[src/rtl/ekf_pkg.sv]
// Shared definitions for the EKF-SLAM command sequencer: stage codes,
// command header layout and sequencer FSM states.
package ekf_pkg;

  typedef enum logic [2:0] {
    STG_IDLE  = 3'd0,
    STG_PRD   = 3'd1,
    STG_NEW   = 3'd2,
    STG_UPD   = 3'd3,
    STG_ASSOC = 3'd4
  } stage_e;

  localparam int HDR_CODE_LSB = 0;
  localparam int HDR_LK_LSB   = 3;
  localparam int HDR_LAST_BIT = 31;
  localparam int CMD_WORDS    = 3;

  typedef enum logic [2:0] {
    S_IDLE,
    S_FETCH,
    S_DECODE,
    S_ISSUE,
    S_WAIT,
    S_DONE,
    S_ERR
  } seq_state_e;

  function automatic logic is_legal_stage(input logic [2:0] code);
    return (code >= 3'd1) && (code <= 3'd4);
  endfunction

endpackage

[src/rtl/ekf_cmd_fetch.sv]
// Three-word command read pipeline: owns the list pointer, issues reads to a
// 1-cycle-latency BRAM and captures header/op0/op1.
module ekf_cmd_fetch
  import ekf_pkg::*;
#(
  parameter int CMD_AW = 10
) (
  input  logic              clk,
  input  logic              sys_rst,
  input  logic              clear,
  input  logic              load,
  input  logic [CMD_AW-1:0] base,
  input  logic              go,
  input  logic              adv,
  output logic              cmd_en,
  output logic [CMD_AW-1:0] cmd_addr,
  input  logic [31:0]       cmd_dout,
  output logic              fetch_done,
  output logic [31:0]       hdr,
  output logic [31:0]       op0,
  output logic [31:0]       op1
);

  logic [CMD_AW-1:0] ptr;
  logic              rd_active;
  logic [1:0]        rd_idx;
  logic              cap_vld;
  logic [1:0]        cap_idx;

  assign cmd_en     = rd_active;
  // Address arithmetic is CMD_AW wide, so running off the top wraps to 0.
  assign cmd_addr   = ptr + CMD_AW'(rd_idx);
  assign fetch_done = cap_vld && (cap_idx == 2'd2);

  always_ff @(posedge clk or posedge sys_rst) begin
    if (sys_rst) begin
      ptr       <= '0;
      rd_active <= 1'b0;
      rd_idx    <= '0;
      cap_vld   <= 1'b0;
      cap_idx   <= '0;
      // NOTE: the capture words are a handful of flops, not a RAM, so they
      // take reset like everything else and never leak X into the operands.
      hdr       <= '0;
      op0       <= '0;
      op1       <= '0;
    end else begin
      if (load)     ptr <= base;
      else if (adv) ptr <= ptr + CMD_AW'(CMD_WORDS);

      if (clear) begin
        rd_active <= 1'b0;
        rd_idx    <= '0;
        cap_vld   <= 1'b0;
        cap_idx   <= '0;
      end else begin
        if (go) begin
          rd_active <= 1'b1;
          rd_idx    <= '0;
        end else if (rd_active) begin
          rd_idx <= rd_idx + 2'd1;
          if (rd_idx == 2'd2) rd_active <= 1'b0;
        end
        // Read data returns one cycle after the enable; track which word it is.
        cap_vld <= rd_active;
        cap_idx <= rd_idx;
        if (cap_vld) begin
          case (cap_idx)
            2'd0:    hdr <= cmd_dout;
            2'd1:    op0 <= cmd_dout;
            default: op1 <= cmd_dout;
          endcase
        end
      end
    end
  end

endmodule

[src/rtl/ekf_stage_seq.sv]
// Stage command sequencer feeding the EKF-SLAM Top core: fetches commands,
// issues stage_val pulses, waits for stage_rdy and tracks the landmark count.
module ekf_stage_seq
  import ekf_pkg::*;
#(
  parameter int RSA_DW  = 32,
  parameter int RSA_AW  = 17,
  parameter int ROW_LEN = 10,
  parameter int CMD_AW  = 10,
  parameter int VAL_LEN = 2
) (
  input  logic               clk,
  input  logic               sys_rst,
  input  logic               start,
  input  logic               abort,
  input  logic [CMD_AW-1:0]  cmd_base,
  input  logic [ROW_LEN-1:0] lm_init,
  output logic               cmd_en,
  output logic [CMD_AW-1:0]  cmd_addr,
  input  logic [31:0]        cmd_dout,
  output logic [2:0]         stage_val,
  input  logic [2:0]         stage_rdy,
  output logic [ROW_LEN-1:0] l_k,
  output logic [ROW_LEN-1:0] landmark_num,
  output logic [RSA_DW-1:0]  vlr,
  output logic [RSA_AW-1:0]  alpha,
  output logic [RSA_DW-1:0]  rk,
  output logic [RSA_AW-1:0]  phi,
  output logic               busy,
  output logic               done,
  output logic               err
);

  localparam int VC_W = $clog2(VAL_LEN + 1);
  localparam logic [VC_W-1:0] VAL_LAST = VC_W'(VAL_LEN - 1);

  seq_state_e  state, state_nxt;
  logic        fetch_go, fetch_load, fetch_adv, fetch_done;
  logic [31:0] hdr, op0, op1;
  logic        start_run, latch_cmd, set_err, complete;
  logic [2:0]  cur_code;
  logic        last_flag;
  logic        rdy_seen;
  logic [VC_W-1:0] val_cnt;
  logic [2:0]  hdr_code;
  logic        rdy_hit;
  logic        unused_hdr_bits;

  assign hdr_code        = hdr[HDR_CODE_LSB +: 3];
  assign rdy_hit         = (stage_rdy == cur_code);
  assign unused_hdr_bits = ^{hdr[HDR_LAST_BIT-1:HDR_LK_LSB+ROW_LEN], op1[31:RSA_AW]};

  ekf_cmd_fetch #(.CMD_AW(CMD_AW)) u_fetch (
    .clk        (clk),
    .sys_rst    (sys_rst),
    .clear      (abort),
    .load       (fetch_load),
    .base       (cmd_base),
    .go         (fetch_go),
    .adv        (fetch_adv),
    .cmd_en     (cmd_en),
    .cmd_addr   (cmd_addr),
    .cmd_dout   (cmd_dout),
    .fetch_done (fetch_done),
    .hdr        (hdr),
    .op0        (op0),
    .op1        (op1)
  );

  always_comb begin
    // NOTE: every output of this block gets a default before the case, so no
    // path leaves one unassigned and no latch is inferred.
    state_nxt  = state;
    fetch_go   = 1'b0;
    fetch_load = 1'b0;
    fetch_adv  = 1'b0;
    start_run  = 1'b0;
    latch_cmd  = 1'b0;
    set_err    = 1'b0;
    complete   = 1'b0;
    case (state)
      S_IDLE: if (start) begin
        state_nxt  = S_FETCH;
        fetch_go   = 1'b1;
        fetch_load = 1'b1;
        start_run  = 1'b1;
      end
      S_FETCH:  if (fetch_done) state_nxt = S_DECODE;
      S_DECODE: if (is_legal_stage(hdr_code)) begin
        latch_cmd = 1'b1;
        state_nxt = S_ISSUE;
      end else begin
        set_err   = 1'b1;
        state_nxt = S_ERR;
      end
      S_ISSUE:  if (val_cnt == VAL_LAST) state_nxt = S_WAIT;
      S_WAIT: if (rdy_seen || rdy_hit) begin
        complete = 1'b1;
        if (last_flag) begin
          state_nxt = S_DONE;
        end else begin
          state_nxt = S_FETCH;
          fetch_go  = 1'b1;
          fetch_adv = 1'b1;
        end
      end
      default: state_nxt = S_IDLE;
    endcase
    // Abort wins over everything, including the side effects above.
    if (abort) begin
      state_nxt  = S_IDLE;
      fetch_go   = 1'b0;
      fetch_load = 1'b0;
      fetch_adv  = 1'b0;
      start_run  = 1'b0;
      latch_cmd  = 1'b0;
      set_err    = 1'b0;
      complete   = 1'b0;
    end
  end

  // NOTE: all state below is updated with non-blocking assignments so every
  // register sees the pre-edge values of its neighbours.
  always_ff @(posedge clk or posedge sys_rst) begin
    if (sys_rst) begin
      state        <= S_IDLE;
      cur_code     <= '0;
      last_flag    <= 1'b0;
      rdy_seen     <= 1'b0;
      val_cnt      <= '0;
      l_k          <= '0;
      landmark_num <= '0;
      vlr          <= '0;
      alpha        <= '0;
      rk           <= '0;
      phi          <= '0;
      err          <= 1'b0;
    end else begin
      state <= state_nxt;
      if (start_run) begin
        landmark_num <= lm_init;
        err          <= 1'b0;
      end
      if (set_err) err <= 1'b1;
      if (latch_cmd) begin
        cur_code  <= hdr_code;
        last_flag <= hdr[HDR_LAST_BIT];
        l_k       <= hdr[HDR_LK_LSB +: ROW_LEN];
        val_cnt   <= '0;
        rdy_seen  <= 1'b0;
        if (hdr_code == STG_PRD) begin
          vlr   <= op0[RSA_DW-1:0];
          alpha <= op1[RSA_AW-1:0];
        end else begin
          rk    <= op0[RSA_DW-1:0];
          phi   <= op1[RSA_AW-1:0];
        end
      end
      // An early completion is remembered; the pulse still runs full length.
      if (state == S_ISSUE) begin
        val_cnt <= val_cnt + 1'b1;
        if (rdy_hit) rdy_seen <= 1'b1;
      end
      if (complete && (cur_code == STG_NEW) && (landmark_num != '1))
        landmark_num <= landmark_num + 1'b1;
    end
  end

  assign stage_val = (state == S_ISSUE) ? cur_code : 3'd0;
  assign busy      = (state == S_FETCH) || (state == S_DECODE) ||
                     (state == S_ISSUE) || (state == S_WAIT);
  assign done      = (state == S_DONE);

endmodule

[config.mk]
export PLATFORM = ihp-sg13g2
export DESIGN_NAME = ekf_stage_seq
export DESIGN_NICKNAME = d
export VERILOG_FILES = /design/src/rtl/ekf_pkg.sv /design/src/rtl/ekf_cmd_fetch.sv /design/src/rtl/ekf_stage_seq.sv
export SDC_FILE = /design/constraint.sdc
export NUM_CORES = 1
export LEC_CHECK = 0
export BUFFER_PORTS_ARGS = -buffer_cell sg13g2_buf_4
export CAP_MARGIN = 20
export CORE_UTILIZATION = 55
export CTS_CLUSTER_SIZE = 4
export DETAILED_ROUTE_END_ITERATION = 8
export HOLD_SLACK_MARGIN = 0.15
export PLACE_DENSITY = 0.8
export SYNTH_ARGS = -nofsm -noshare
export SYNTH_HDL_FRONTEND = slang
export SYNTH_SLANG_ARGS = --single-unit
[constraint.sdc]
create_clock -name clk -period 5 [get_ports clk]
set_input_delay 0.5 -clock clk [delete_from_list [all_inputs] [get_ports clk]]
set_output_delay 0.5 -clock clk [all_outputs]
set_load 0.005 [all_outputs]
[ihp-sg13g2_excerpts/config.mk]
# Excerpt of ihp-sg13g2/config.mk
# The design's config.mk overrides what is set with ?=.
export DONT_USE_CELLS += \
sg13g2_lgcp_1 \
sg13g2_sighold \
sg13g2_slgcp_1 \
sg13g2_dfrbp_2
export IO_PLACER_V ?= Metal2
export IO_PLACER_H ?= Metal3
export CORE_MARGIN ?= 17.5
export PLACE_DENSITY ?= 0.65
export MIN_ROUTING_LAYER    ?= Metal2
export MAX_ROUTING_LAYER    ?= Metal5
[ihp-sg13g2_excerpts/tech.lef]
# Excerpt of ihp-sg13g2/lef/sg13g2_tech.lef
LAYER Metal2
  TYPE ROUTING ;
  DIRECTION VERTICAL ;
  PITCH 0.48 ;
  WIDTH 0.20 ;
END Metal2
LAYER Metal3
  TYPE ROUTING ;
  DIRECTION HORIZONTAL ;
  PITCH 0.42 ;
  WIDTH 0.20 ;
END Metal3
LAYER Metal4
  TYPE ROUTING ;
  DIRECTION VERTICAL ;
  PITCH 0.48 ;
  WIDTH 0.20 ;
END Metal4
LAYER Metal5
  TYPE ROUTING ;
  DIRECTION HORIZONTAL ;
  PITCH 0.42 ;
  WIDTH 0.20 ;
END Metal5
# Excerpt of ihp-sg13g2/lef/sg13g2_stdcell.lef
SITE CoreSite
  CLASS CORE ;
  SIZE 0.48 BY 3.78 ;
END CoreSite
[ihp-sg13g2_excerpts/setRC.tcl]
# Excerpt of ihp-sg13g2/setRC.tcl
# kohm/um and pF/um, for estimates until the routed wires are extracted.
set_layer_rc -layer Metal2 -resistance 2.53519E-03 -capacitance 1.69121E-04
set_layer_rc -layer Metal3 -resistance 1.54329E-03 -capacitance 1.82832E-04
set_layer_rc -layer Metal4 -resistance 6.31424E-04 -capacitance 1.66454E-04
set_layer_rc -layer Metal5 -resistance 6.84051E-04 -capacitance 8.57431E-05
set_wire_rc -signal -resistance 2.07259E-03 -capacitance 1.73072E-04
set_wire_rc -clock -resistance 2.48603E-03 -capacitance 1.44812E-04
[ihp-sg13g2_excerpts/cells.lib]
/* An excerpt, not the whole library; the values are those that the flow read. Cells: for some kinds
   of gate, the type with the most total area after synthesis (run 1). Some cells of the worst setup
   path after synthesis (run 1) are included. Some of that path's arcs have their delay table, with
   only the index points near the path's slews and loads. Where several tables fit an arc's edges,
   the slowest sets its delay; tables that set no delay on this path are left out. Everything else
   is left out. */
/* ihp-sg13g2/lib/sg13g2_stdcell_typ_1p20V_25C.lib */
library (sg13g2_stdcell_typ_1p20V_25C) {
  delay_model : table_lookup;
  capacitive_load_unit (1,pf);
  leakage_power_unit : "1pW";
  time_unit : "1ns";
  voltage_unit : "1V";
  nom_temperature : 25;
  nom_voltage : 1.2;
  operating_conditions (sg13g2_stdcell_typ_1p20V_25C) {
    process : 1;
    temperature : 25;
    voltage : 1.2;
  }
  lu_table_template (TIMING_DELAY_7x7ds1) {
    variable_1 : input_net_transition;
    variable_2 : total_output_net_capacitance;
  }
  cell (sg13g2_buf_16) {
    area : 45.36;
    pin (X) {
      direction : "output";
      function : "A";
      timing () {
        related_pin : "A";
        timing_sense : positive_unate;
        timing_type : combinational;
        cell_rise (TIMING_DELAY_7x7ds1) {
          index_1 ("0.0186, 0.0966, 0.174");
          index_2 ("0.001, 0.3744");
          values ( \
            "0.0559696, 0.129942", \
            "0.09361, 0.168776", \
            "0.118026, 0.195208" \
          );
        }
      }
    }
    pin (A) {
      direction : "input";
      capacitance : 0.0170499;
    }
  }
  cell (sg13g2_buf_8) {
    area : 23.5872;
    pin (X) {
      direction : "output";
      function : "A";
      timing () {
        related_pin : "A";
        timing_sense : positive_unate;
        timing_type : combinational;
        cell_rise (TIMING_DELAY_7x7ds1) {
          index_1 ("0.3294, 0.6408");
          index_2 ("0.001, 0.1872");
          values ( \
            "0.153844, 0.234287", \
            "0.202884, 0.292883" \
          );
        }
      }
    }
    pin (A) {
      direction : "input";
      capacitance : 0.00856578;
    }
  }
  cell (sg13g2_dfrbpq_1) {
    area : 48.9888;
    cell_leakage_power : 510.516;
    pin (Q) {
      direction : "output";
      function : "IQ";
    }
    pin (CLK) {
      direction : "input";
      capacitance : 0.00276968;
    }
    pin (D) {
      direction : "input";
      capacitance : 0.00141962;
    }
    pin (RESET_B) {
      direction : "input";
      capacitance : 0.00508666;
    }
    ff (IQ,IQN) {
      clear : "RESET_B'";
      clocked_on : "CLK";
      next_state : "D";
    }
  }
  cell (sg13g2_mux2_1) {
    area : 18.144;
    cell_leakage_power : 246.339;
    pin (X) {
      direction : "output";
      function : "(!S*A0)+(S*A1)";
      timing () {
        related_pin : "S";
        timing_sense : negative_unate;
        timing_type : combinational;
        when : "(A0 * !A1)";
        cell_fall (TIMING_DELAY_7x7ds1) {
          index_1 ("0.0186, 0.0966, 0.174");
          index_2 ("0.001, 0.0234");
          values ( \
            "0.138607, 0.204684", \
            "0.171992, 0.237997", \
            "0.193266, 0.259153" \
          );
        }
      }
    }
    pin (A0) {
      direction : "input";
      capacitance : 0.00278055;
    }
    pin (A1) {
      direction : "input";
      capacitance : 0.00288461;
    }
    pin (S) {
      direction : "input";
      capacitance : 0.00505031;
    }
  }
  cell (sg13g2_nand2_1) {
    area : 7.2576;
    cell_leakage_power : 81.2456;
    pin (Y) {
      direction : "output";
      function : "!(A*B)";
    }
    pin (A) {
      direction : "input";
      capacitance : 0.00288593;
    }
    pin (B) {
      direction : "input";
      capacitance : 0.00297812;
    }
  }
  cell (sg13g2_nand2_2) {
    area : 10.8864;
    pin (Y) {
      direction : "output";
      function : "!(A*B)";
      timing () {
        related_pin : "A";
        timing_sense : negative_unate;
        timing_type : combinational;
        cell_fall (TIMING_DELAY_7x7ds1) {
          index_1 ("0.0186, 0.0966, 0.174");
          index_2 ("0.001, 0.0468");
          values ( \
            "0.027759, 0.128487", \
            "0.0486642, 0.169885", \
            "0.0604594, 0.205843" \
          );
        }
      }
    }
    pin (A) {
      direction : "input";
      capacitance : 0.00559162;
    }
    pin (B) {
      direction : "input";
      capacitance : 0.00571313;
    }
  }
  cell (sg13g2_nor2_2) {
    area : 10.8864;
    pin (Y) {
      direction : "output";
      function : "!(A+B)";
      timing () {
        related_pin : "A";
        timing_sense : negative_unate;
        timing_type : combinational;
        cell_rise (TIMING_DELAY_7x7ds1) {
          index_1 ("0.0186, 0.0966");
          index_2 ("0.001, 0.0234, 0.039");
          values ( \
            "0.0393946, 0.106203, 0.15156", \
            "0.0627281, 0.136898, 0.183051" \
          );
        }
      }
    }
    pin (A) {
      direction : "input";
      capacitance : 0.00580332;
    }
    pin (B) {
      direction : "input";
      capacitance : 0.00560432;
    }
  }
  cell (sg13g2_nor4_2) {
    area : 21.7728;
    pin (Y) {
      direction : "output";
      function : "!(A+B+C+D)";
      timing () {
        related_pin : "D";
        timing_sense : negative_unate;
        timing_type : combinational;
        cell_rise (TIMING_DELAY_7x7ds1) {
          index_1 ("0.0186, 0.0966, 0.174");
          index_2 ("0.001, 0.0468");
          values ( \
            "0.0622659, 0.339914", \
            "0.0865372, 0.365531", \
            "0.10441, 0.392836" \
          );
        }
      }
    }
    pin (A) {
      direction : "input";
      capacitance : 0.00575888;
    }
    pin (B) {
      direction : "input";
      capacitance : 0.00571716;
    }
    pin (C) {
      direction : "input";
      capacitance : 0.00567206;
    }
    pin (D) {
      direction : "input";
      capacitance : 0.00553397;
    }
  }
}
---- Word-level counts from Yosys, hierarchy flattened ----
Cells that the tools add are included.
word-level totals
  bits in registers ....................... 226
  bits of input ports ..................... 59
  output and inout bits ................... 135
  logic and storage cells ................. 116
operators by class
  $add $sub $neg .......................... 5
  $lt $le $gt $ge ......................... 2
  equality and inequality tests ........... 17
  mux-type cells .......................... 47
  bitwise operators ....................... 3
  reduce and logical (&&, ||, !) cells .... 22
operator list
  operator               number
  $mux 10                4
  $mux 1                 27
  $mux 3                 8
  $pmux 3 s5             1
  $mux 2                 6
  $ne 3x3->1 const B     4
  $add 10x1->10 const B  1
  $add 10x2->10          1
  $add 10x2->10 const B  1
  $ne 10x10->1 const B   1
  $eq 3x2->1 const B     3
  $reduce_and 3->1       3
  $reduce_bool 2->1      4
  $eq 3x1->1 const B     2
  $eq 3x3->1 const B     2
  $add 2x1->2 const B    2
  $eq 2x1->1 const B     2
  $eq 2x2->1 const B     2
  $logic_and 1x1->1      4
  $logic_or 1x1->1       4
  $reduce_and 2->1       2
  $reduce_and 4->1       1
  $eq 3x3->1             1
  $ge 3x1->1 const B     1
  7 further kinds        9

---- Logic depth before layout (Yosys ltp) ----
Gate-level depths: netlist (run 1).
  depth after elaboration ................. 8
  depth in mapped cells ................... 8
  depth with buffers taken out ............ 5

---- Cells and area by module ----
Synthesis (run 1) repeated with hierarchy kept, for this count alone.
unflattened totals
  cell total of the unflattened synthesis .. 736
  area, all modules ....................... 18622.5 sq um
by module, submodules not included
  module         instances  cells an instance  area an instance (sq um)
  ekf_stage_seq  1          412                10194.7
  ekf_cmd_fetch  1          324                8427.8

---- Worst setup path before layout (run 1) ----
OpenSTA, ideal clock, no wires.
  kind .................................... input to register
  start point ............................. input port abort
  end point ............................... register alpha[0]
  library setup time ...................... 122 ps
  arrival ................................. 1339 ps
  required time ........................... 4878 ps
  setup slack ............................. 3539 ps
  stages .................................. 6
  cells stage by stage .................... nor2_2 nand2_2 nor4_2 buf_8 buf_16 mux2_1
on the way
  word-level cells in the longest chain between the ends .. 2
ends and longest elaborated chain
  what                               RTL line              text
  start: declaration                 ekf_stage_seq.sv:15   input logic abort,
  $mux 1                             ekf_stage_seq.sv:110  if (abort) begin
  $reduce_and 2->1 (no source line)  -
  end signal: assignment             ekf_stage_seq.sv:153  alpha <= op1[RSA_AW-1:0];
  end: declaration                   ekf_stage_seq.sv:26   output logic [RSA_AW-1:0] alpha,
Every way passes these cells.
A chain may end at the register's enable or synchronous reset.

---- Final worst setup path (run 1) ----
  start point ............................. input port abort
  end point ............................... register vlr[20]
on the way
  word-level cells in the longest chain between the ends .. 2
ends and longest elaborated chain
  what                               RTL line              text
  $mux 1                             ekf_stage_seq.sv:110
  $reduce_and 2->1 (no source line)  -
  end signal: assignment             ekf_stage_seq.sv:152  vlr <= op0[RSA_DW-1:0];
  end: declaration                   ekf_stage_seq.sv:25   output logic [RSA_DW-1:0] vlr,
Every way passes these cells.

---- Cells and area after synthesis (run 1), for the excerpt's cell types ----
cells by type
  cell type                      number  area (sq um)
  dfrbpq_1                       208     10189.7
  mux2_1                         173     3138.9
  nand2_1                        31      225.0
  buf_8                          6       141.5
  buf_16                         2       90.7
  nor4_2                         2       43.5
  nand2_2                        2       21.8
  nor2_2                         2       21.8
  types not in the excerpt (27)  261     2579.8
  all cells                      687     16452.7

---- Worst setup path after synthesis (run 1), arc by arc ----
OpenSTA, ideal clock, no wires.
start of the path
  kind .................................... input to register
  arrival at the input port ............... 0.5000 ns
arcs
  cell type  pins    edge in and out  input transition (ns)  output load (pF)  cell delay (ns)
  nor2_2     A -> Y  fall -> rise     0.0000                 0.0086            0.0559
  nand2_2    A -> Y  rise -> fall     0.0566                 0.0203            0.0846
  nor4_2     D -> Y  fall -> rise     0.0763                 0.0348            0.2861
  buf_8      A -> X  rise -> rise     0.3495                 0.0632            0.1841
  buf_16     A -> X  rise -> rise     0.0570                 0.0510            0.0845
  mux2_1     S -> X  rise -> fall     0.0282                 0.0014            0.1440
end of the path
  arrival ................................. 1.3391 ns
  required time ........................... 4.8782 ns
  setup slack ............................. 3.5392 ns

==> results of run 1 <==
[cells in the mapped netlist (all sizes together)]
| master | n | share of area |
|---|---|---|
| a21o | 8 | 0.0062 |
| a21oi | 15 | 0.0083 |
| a221oi | 9 | 0.0079 |
| a22oi | 8 | 0.0053 |
| and2 | 13 | 0.0072 |
| and3 | 5 | 0.0039 |
| and4 | 1 | 0.00088 |
| buf | 47 | 0.035 |
| dfrbpq | 208 | 0.62 |
| inv | 21 | 0.0069 |
| mux2 | 173 | 0.19 |
| nand2 | 33 | 0.015 |
| nand2b | 8 | 0.0044 |
| nand3 | 21 | 0.012 |
| nand3b | 11 | 0.0085 |
| nand4 | 11 | 0.0073 |
| nor2 | 23 | 0.011 |
| nor2b | 9 | 0.0052 |
| nor3 | 8 | 0.0053 |
| nor4 | 6 | 0.0053 |
| o21ai | 19 | 0.010 |
| or2 | 3 | 0.0017 |
| or3 | 4 | 0.0031 |
| or4 | 4 | 0.0035 |
| xnor2 | 11 | 0.0097 |
| xor2 | 8 | 0.0071 |
[cell type report]
cell class                      instances  share of cell area
Timing Repair Buffer                  266               0.152
Sequential cell                       208               0.464
Multi-Input combinational cell        411               0.254
Inverter                               21             0.00520
Clock buffer                           65               0.125
[through the flow]
stage           util  setup slack [ns]  total power, mW  cells  instance area [um2]
4_1_cts        0.749              2.94             5.39    971                22000
6_report       0.749              2.94             5.37    971                22000
5_1_grt        0.749              2.81             5.51    971                22000
3_5_place_dp   0.655              2.64             3.01    906                19200
2_1_floorplan      -             0.768             2.86    687                16500
3_3_place_gp   0.655              2.76             2.98    906                19200
[sequential cells by signal, indices dropped and copies added, names as in the netlist, 2 cells and up]
| signal | flops |
|---|---|
| rk | 32 |
| u_fetch.op0 | 32 |
| vlr | 32 |
| alpha | 17 |
| phi | 17 |
| u_fetch.op1 | 17 |
| u_fetch.hdr | 14 |
| l_k | 10 |
| landmark_num | 10 |
| u_fetch.ptr | 10 |
| cur_code | 3 |
| state | 3 |
| u_fetch.cap_idx | 2 |
| u_fetch.rd_idx | 2 |
| val_cnt | 2 |
[layer usage]
metal | wire length, um | vias to the layer above | share of wire
Metal2 | 18300 | 3009 | 0.55
Metal5 | 11 | - | 0.00033
Metal1 | - | 3157 | -
Metal4 | 738 | 2 | 0.022
Metal3 | 14000 | 149 | 0.42
[how the worst max path moves through the flow]
stage          startpoint  cells past startpoint       end
6_report            abort                      8   vlr[20]
3_3_place_gp        abort                      8   vlr[19]
4_1_cts          state[1]                      7   vlr[20]
3_5_place_dp        abort                      8   vlr[20]
2_1_floorplan     sys_rst                      1  alpha[0]
5_1_grt          state[1]                      7   vlr[20]
[cell families (layout without fill, tap and decap cells)]
| logic type | Yosys count | after routing | share of synthesized area |
|---|---|---|---|
| AO/OA/AOI/OAI | 59 | 59 | 0.0381 |
| XOR/XNOR | 19 | 19 | 0.0168 |
| buffers and inverters | 68 | 352 | 0.0417 |
| flip-flops | 208 | 208 | 0.619 |
| multiplexers | 173 | 173 | 0.191 |
| AND/OR/NAND/NOR | 160 | 160 | 0.0933 |
[worst max-delay path, stage by stage]
cell and delay, ns:
buf_4 0.08, nor2_2 0.07, nand2_2 0.11, nor4_2 0.44
buf_1 0.31, buf_1 0.25, buf_1 0.26, mux2_1 0.23
[layout by cell type (no fill, tap or decap)]
cell      count
a21o_1        8
a21oi_1      15
a221oi_1      9
a22oi_1       8
and2_1       13
and3_1        5
and4_1        1
buf_1        73
buf_16       56
buf_4       193
buf_8         9
dfrbpq_1    208
inv_1        21
mux2_1      173
nand2_1      31
nand2_2       2
nand2b_1      8
nand3_1      21
nand3b_1     11
nand4_1      11
nor2_1       21
nor2_2        2
nor2b_1       8
nor2b_2       1
nor3_1        6
nor3_2        2
nor4_1        4
nor4_2        2
o21ai_1      19
or2_1         3
or3_1         4
or4_1         4
xnor2_1      11
xor2_1        8
[where the power goes]
part | switching [mW] | internal [mW]
combinational | 0.169 | 0.217
sequential | 0.113 | 2.50
clock | 0.633 | 1.74
total | 0.915 | 4.46
==> impl_metrics.env, run 1 <==
export IMPL_maxCapViolCount=0
export IMPL_use_metal2=0.263
export IMPL_port_buffers=193
export IMPL_firstDrtPassIters=5
export IMPL_die_area_mm2=0.0432
export IMPL_grt_usage=0.101
export IMPL_cts_hold_buf=0
export IMPL_busiest_layer="Metal2"
export IMPL_area_growth_pct=33.5
export IMPL_dp_final_hpwl_mm=25.2
export IMPL_min_to="rdy_seen"
export IMPL_finalHoldViolations=0
export IMPL_wl_per_cell_um=34.1
export IMPL_holdWs_ns=0.289
export IMPL_skew_ns=0.0104
export IMPL_power_density_mw_per_mm2=245
export IMPL_synthesis_area_mm2=0.0165
export IMPL_ant_nets=0
export IMPL_synth_nets=746
export IMPL_fill_cells=1073
export IMPL_fin_crit_sh=0.412
export IMPL_start_kind="primary input"
export IMPL_grt_pass1_wl_mm=50.3
export IMPL_yosysWarnings=1
export IMPL_layout_drive_gt1_share=0.275
export IMPL_p_leak_nw=691
export IMPL_initial_core_util=0.561
export IMPL_drt_vias_per_instance=6.51
export IMPL_cp_data_arrival_time_ns=2.25
export IMPL_fmax_ghz=0.486
export IMPL_path_class="in2reg"
export IMPL_fin_nets=1028
export IMPL_synth_cell_types=35
export IMPL_postSynthCellCount=687
export IMPL_wl_mm=33.1
export IMPL_worstPathRequired_ns=5.20
export IMPL_worstSetupEndpointType="register"
export IMPL_post_cts_resized=0
export IMPL_r2r_setup_slack_ns=2.94
export IMPL_rsz0062_at_grt="false"
export IMPL_clkTransAtPathRegs_ns=0.02
export IMPL_rows=45
export IMPL_critPathMaxFanout=8
export IMPL_finalSetupTns_ns=0
export IMPL_rr_startpoint="state[1]"
export IMPL_metal3_usage=0.150
export IMPL_cts_made_buffers=61
export IMPL_ios=194
export IMPL_dieWidth_um=208
export IMPL_layout_min_cycle_time_ns=2.06
export IMPL_vias=6317
export IMPL_post_cts_setup_buffers=0
export IMPL_hp_class="reg2reg"
export IMPL_drv_fanout=0
export IMPL_grt_pass1_vias=6690
export IMPL_ir_worst_vdd_mv=3.50
export IMPL_multi_input_area_mm2=0.00558
export IMPL_fp_coreArea_mm2=0.0293
export IMPL_ctsRootBufferMaster="buf_8"
export IMPL_status="finished, final reports clean"
export IMPL_yosysSeqAreaShare=0.619
export IMPL_finalSetupViolations=0
export IMPL_worstRegToRegCells=7
export IMPL_drcViolationCount=0
export IMPL_initialDrtViolationCount=438
export IMPL_avgSynthCellArea_um2=23.9
export IMPL_hold_start="rdy_seen"
export IMPL_clockBufferDepth=3
export IMPL_taps=0
export IMPL_ys_ff_latch=208
export IMPL_place_congestion=0.532
export IMPL_tightest_slew_ns=0.590
export IMPL_antenna_found_initial=0
export IMPL_fp_dieH_um=208
export IMPL_grt_overflow=0
export IMPL_whs_path_depth=2
export IMPL_seqCellArea_mm2=0.0102
export IMPL_antenna_cells=0
export IMPL_rr_endpoint="vlr[20]"
export IMPL_grt_max_degree=9
export IMPL_cts_tree="built"
export IMPL_clock_latency_ns=0.32
export IMPL_gr_usage_metal4=0.00184
export IMPL_numClockSinks=208
export IMPL_worst_slew_margin_rel=0.765
export IMPL_htree_levels=3
export IMPL_slew_violations=0
Note: power is estimated with default switching activity, not from simulation.
==> run 2: changes to the inputs <==
CORE_UTILIZATION = 50   (was 55)
PLACE_DENSITY = 0.76   (was 0.8)
clock period = 1.81 ns   (was 5 ns; I/O delays follow)
==> impl_metrics.env, run 2 (synthesis gave the netlist of run 1 again) <==
export IMPL_wl_per_cell_um=32.9
export IMPL_final_common_cell="dfrbpq_1"
export IMPL_grt_overflow=0
export IMPL_top_regs="rk: 32 flops, u_fetch.op0: 32 flops, vlr: 32 flops"
export IMPL_rows=47
export IMPL_worst_slew_margin_rel=0.881
export IMPL_p_sw_frac=0.170
export IMPL_seq_power_share=0.484
export IMPL_die_area_mm2=0.0468
export IMPL_grt_pass1_wl_mm=52.8
export IMPL_finalSetupTns_ns=0
export IMPL_numClockSinks=208
export IMPL_critPathMaxFanout=6
export IMPL_clkTransAtPathRegs_ns=0.02
export IMPL_endpoint="cmd_addr[9]"
export IMPL_worstSetupEndpointType="output port"
export IMPL_htree_levels=3
export IMPL_post_cts_resized=0
export IMPL_port_buffers=193
export IMPL_dpl_worst_slack_ns=0.324
export IMPL_fin_crit_sh=0.917
export IMPL_taps=0
export IMPL_wl_mm=34.2
export IMPL_initialDrtViolationCount=261
export IMPL_skew_ns=0.00626
export IMPL_dieWidth_um=216
export IMPL_tightest_slew_ns=0.299
export IMPL_path_class="reg2out"
export IMPL_hp_class="in2reg"
export IMPL_drcViolationCount=0
export IMPL_p_switching_mw=2.53
export IMPL_rr_endpoint="landmark_num[1]"
export IMPL_antenna_found_initial=0
export IMPL_drt_vias_per_instance=6.23
export IMPL_fill_cells=1199
export IMPL_power_density_mw_per_mm2=648
export IMPL_worstRegToRegCells=6
export IMPL_cp_data_arrival_time_ns=1.48
export IMPL_cts_tree="built"
export IMPL_area_growth_pct=39.9
export IMPL_finalInstanceArea_mm2=0.0230
export IMPL_firstDrtPassIters=4
export IMPL_layout_min_cycle_time_ns=1.66
export IMPL_finalHoldViolations=0
export IMPL_multi_input_area_mm2=0.00558
export IMPL_rr_startpoint="landmark_num[1]"
export IMPL_finalSetupViolations=0
export IMPL_grt_usage=0.0961
export IMPL_layout_common_cells="dfrbpq_1 (208), buf_4 (195), mux2_1 (173)"
export IMPL_ios=194
export IMPL_place_area_mm2=0.0194
export IMPL_place_congestion=0.565
export IMPL_ctsRootBufferMaster="buf_8"
export IMPL_fp_dieH_um=216
export IMPL_grt_max_degree=9
export IMPL_ir_worst_vdd_mv=21.1
export IMPL_clock_latency_ns=0.32
export IMPL_status="finished, final reports clean"
export IMPL_vias=6481
export IMPL_clockBufferDepth=3
export IMPL_holdWs_ns=0.208
export IMPL_dp_final_hpwl_mm=25.6
export IMPL_start_kind="register"
export IMPL_fp_coreArea_mm2=0.0321
export IMPL_maxCapViolCount=0
export IMPL_setup_ws_ns=0.151
export IMPL_rsz0062_at_grt="false"
export IMPL_slew_violations=0
export IMPL_layout_drive_gt1_share=0.271
export IMPL_fin_nets=1097
export IMPL_antenna_cells=0
export IMPL_ant_nets=0
export IMPL_p_leak_nw=832
export IMPL_r2r_setup_slack_ns=0.30
export IMPL_cts_made_buffers=61
export IMPL_pwr_share_comb=0.077
export IMPL_drv_fanout=0
export IMPL_seqCellArea_mm2=0.0102
export IMPL_clkPwrFrac=0.439
export IMPL_finalPower_mw=14.9
export IMPL_worstPathRequired_ns=1.63
export IMPL_crit_path_start="u_fetch.rd_idx[0]"
export IMPL_grt_pass1_vias=7030
export IMPL_initial_core_util=0.512
export IMPL_internal_power_mw=12.4
export IMPL_fmax_ghz=0.603
[run 2: timing repair]
item | CTS | global route
hold buffers | 54 | 0
hold endpoints to repair | 85 | 0
setup buffers | 0 | 0
[run 2: worst max-delay path, stage by stage (launching register included)]
cell and delay [ns]:
dfrbpq_1 0.24, nand2_1 0.11, a21oi_1 0.16, nand2b_1 0.22, nor3_1 0.16, xor2_1 0.15
buf_4 0.11
[run 2: area by class of cell]
type                    instances  share of cell area
multi-input cells             411               0.242
clock buffers                  65               0.120
flip-flops and latches        208               0.443
inverters                      21             0.00520
repair buffers                335               0.190
[run 2: worst min path at each step]
stage | start | to | slack (ns) | cells after the start
2_1_floorplan | rdy_seen | rdy_seen | 0.26 | 2
3_3_place_gp | val_cnt[1] | val_cnt[1] | 0.28 | 2
3_5_place_dp | val_cnt[1] | val_cnt[1] | 0.29 | 2
4_1_cts | start | u_fetch.ptr[0] | 0.19 | 4
5_1_grt | start | u_fetch.ptr[0] | 0.22 | 4
6_report | start | u_fetch.ptr[0] | 0.21 | 4
[run 2: layer usage]
metal   vias up  global-route usage  wire [um]
Metal2     3114               0.239      18300
Metal4        0             0.00103        314
Metal3       66               0.154      15600
Metal5        -                   0          0
Metal1     3301                   -          -
[run 2: stage by stage]
stage | instances | util
after global placement | 921 | 0.603
after floorplan | 687 | -
after detailed placement | 921 | 0.603
after global routing | 1040 | 0.716
final | 1040 | 0.716
after CTS | 1040 | 0.716
[run 2: power by group through the flow]
stage / Clock, mW / Sequential [mW] / Combinational, mW
global route: 6.78 / 7.27 / 1.25
global placement: 0 / 7.23 / 1.03
floorplan: 0 / 7.11 / 0.729
finish: 6.55 / 7.22 / 1.14
detailed placement: 0 / 7.26 / 1.06
CTS: 6.59 / 7.22 / 1.15
==> run 3: changes to the inputs <==
CORE_MARGIN = 35   (was unset)
GPL_TIMING_DRIVEN = 0   (was unset)
SLEW_MARGIN = 20   (was unset)
==> impl_metrics.env, run 3 (synthesis gave the netlist of run 1 again) <==
export IMPL_fp_dieH_um=251
export IMPL_htree_levels=3
export IMPL_initialDrtViolationCount=315
export IMPL_metal3_length_mm=18.3
export IMPL_drcViolationCount=0
export IMPL_slew_violations=0
export IMPL_worstPathRequired_ns=2.01
export IMPL_dpl_worst_slack_ns=-0.451
export IMPL_dp_final_hpwl_mm=30.2
export IMPL_start_kind="primary input"
export IMPL_cp_data_arrival_time_ns=1.92
export IMPL_metal2Wirelength_mm=21.4
export IMPL_grt_pass1_wl_mm=57.9
export IMPL_drv_fanout=0
export IMPL_finalPower_mw=15.0
export IMPL_fin_crit_sh=0.954
export IMPL_ctsRootBufferMaster="buf_8"
export IMPL_worstSetupEndpointType="register"
export IMPL_ant_nets=0
export IMPL_fill_cells=1185
export IMPL_fp_coreArea_mm2=0.0321
export IMPL_top_regs="rk: 32 flops, u_fetch.op0: 32 flops, vlr: 32 flops"
export IMPL_cts_made_buffers=61
export IMPL_cts_tree="built"
export IMPL_wl_per_cell_um=37.4
export IMPL_maxCapViolCount=0
export IMPL_grt_pass1_vias=7165
export IMPL_port_buffers=192
export IMPL_cp_top_family="buffers and inverters"
export IMPL_multi_input_area_mm2=0.00559
export IMPL_antenna_found_initial=0
export IMPL_layout_drive_gt1_share=0.287
export IMPL_slowest_stage="dlygate4sd3_1"
export IMPL_drt_vias_per_instance=6.19
export IMPL_setup_ws_ns=0.0825
export IMPL_initial_core_util=0.512
export IMPL_finalHoldViolations=0
export IMPL_seqCellArea_mm2=0.0102
export IMPL_grt_usage=0.0826
export IMPL_rows=47
export IMPL_finalSetupViolations=0
export IMPL_clockBufferDepth=3
export IMPL_numClockSinks=208
export IMPL_area_growth_pct=42.6
export IMPL_vias=6633
export IMPL_ios=194
export IMPL_status="finished, final reports clean"
export IMPL_path_class="in2reg"
export IMPL_final_common_cell="dfrbpq_1"
export IMPL_die_area_mm2=0.0632
export IMPL_antenna_cells=0
export IMPL_clkTransAtPathRegs_ns=0.02
export IMPL_top_layer="Metal4"
export IMPL_fin_nets=1129
export IMPL_layout_min_cycle_time_ns=1.73
export IMPL_tightest_slew_ns=0.373
export IMPL_hp_class="in2async"
export IMPL_path_cells="dlygate4sd3_1 -> buf_4 -> buf_2 -> buf_1 -> nand2b_1 -> nor3_2 -> buf_2 -> buf_1 -> mux2_1"
export IMPL_critPathMaxStageDelay_ns=0.39
export IMPL_dieWidth_um=251
export IMPL_rsz0062_at_grt="false"
export IMPL_critPathMaxFanout=8
export IMPL_dr_wl_metal4_um=460
export IMPL_p_leak_nw=811
export IMPL_grt_max_degree=9
export IMPL_ir_worst_vdd_mv=7.13
export IMPL_skew_ns=0.0121
export IMPL_clock_latency_ns=0.32
export IMPL_worst_slew_margin_rel=0.851
export IMPL_layout_common_cells="dfrbpq_1 (208), buf_4 (199), mux2_1 (173)"
export IMPL_firstDrtPassIters=4
export IMPL_wl_mm=40.1
export IMPL_taps=0
export IMPL_grt_overflow=0
export IMPL_fmax_ghz=0.579
export IMPL_crit_buf_inv=6
export IMPL_power_density_mw_per_mm2=639
export IMPL_place_congestion=0.576
-- run 3: changes by cell type in the layout (fill, tap and decap cells not counted), sizes merged --
cell | before | now
buf | 346 | 378
-- run 3: path summary, 6_finish.rpt --
check	from	to	slack (ns)	cells past startpoint
setup reg to reg	state[1]	alpha[0]	0.10	10
max in group asynchronous	sys_rst	alpha[14]	0.79	6
setup / recovery	abort	u_fetch.op0[16]	0.08	9
hold reg to reg	rdy_seen	rdy_seen	0.30	2
min in group clk	stage_rdy[1]	rdy_seen	0.28	5
hold / removal	sys_rst	u_fetch.rd_idx[1]	0.26	3
-- run 3: area by class of cell --
cell class	count	share of cell area
plain buffers	47	0.0244
clock buffers	65	0.117
inverters	21	0.00510
multi-input cells	411	0.238
flip-flops and latches	208	0.434
repair buffers	320	0.181
-- run 3: metrics by stage --
stage	instances	cell area, um2	utilization	hold WS, ns	setup TNS (ns)
after floorplan	687	16500	-	0.263	0
after global placement	879	19200	0.599	0.276	-0.545
after detailed placement	947	19700	0.614	0.285	-8.00
after CTS	1069	23400	0.728	0.254	0
after global routing	1072	23500	0.730	0.257	0
final	1072	23500	0.730	0.259	0
-- run 3: where the power goes --
group | internal, mW | switching [mW]
clock | 4.81 | 1.75
sequential | 6.90 | 0.238
combinational | 0.715 | 0.592
total | 12.4 | 2.58
-- run 3: worst register-to-register path, delay by kind of cell (launching register included) --
kind / cells / stage delay, ns
buffers and inverters: 6 / 0.71
AND/OR/NAND/NOR: 3 / 0.44
flip-flops: 1 / 0.21
multiplexers: 1 / 0.19
-- run 3: timing repair --
action                     4_1_cts  5_1_grt
setup buffers                    3        3
setup endpoints to repair       50       49
resized for setup                9        6
hold buffers                    54        0
pin swaps                        1        3
hold endpoints to repair        86        0
-- run 3: metal layers --
metal | track usage | up-vias
Metal1 | - | 3377
Metal2 | 0.206 | 3151
Metal3 | 0.132 | 105
Metal4 | 0 | 0
Metal5 | 0 | -
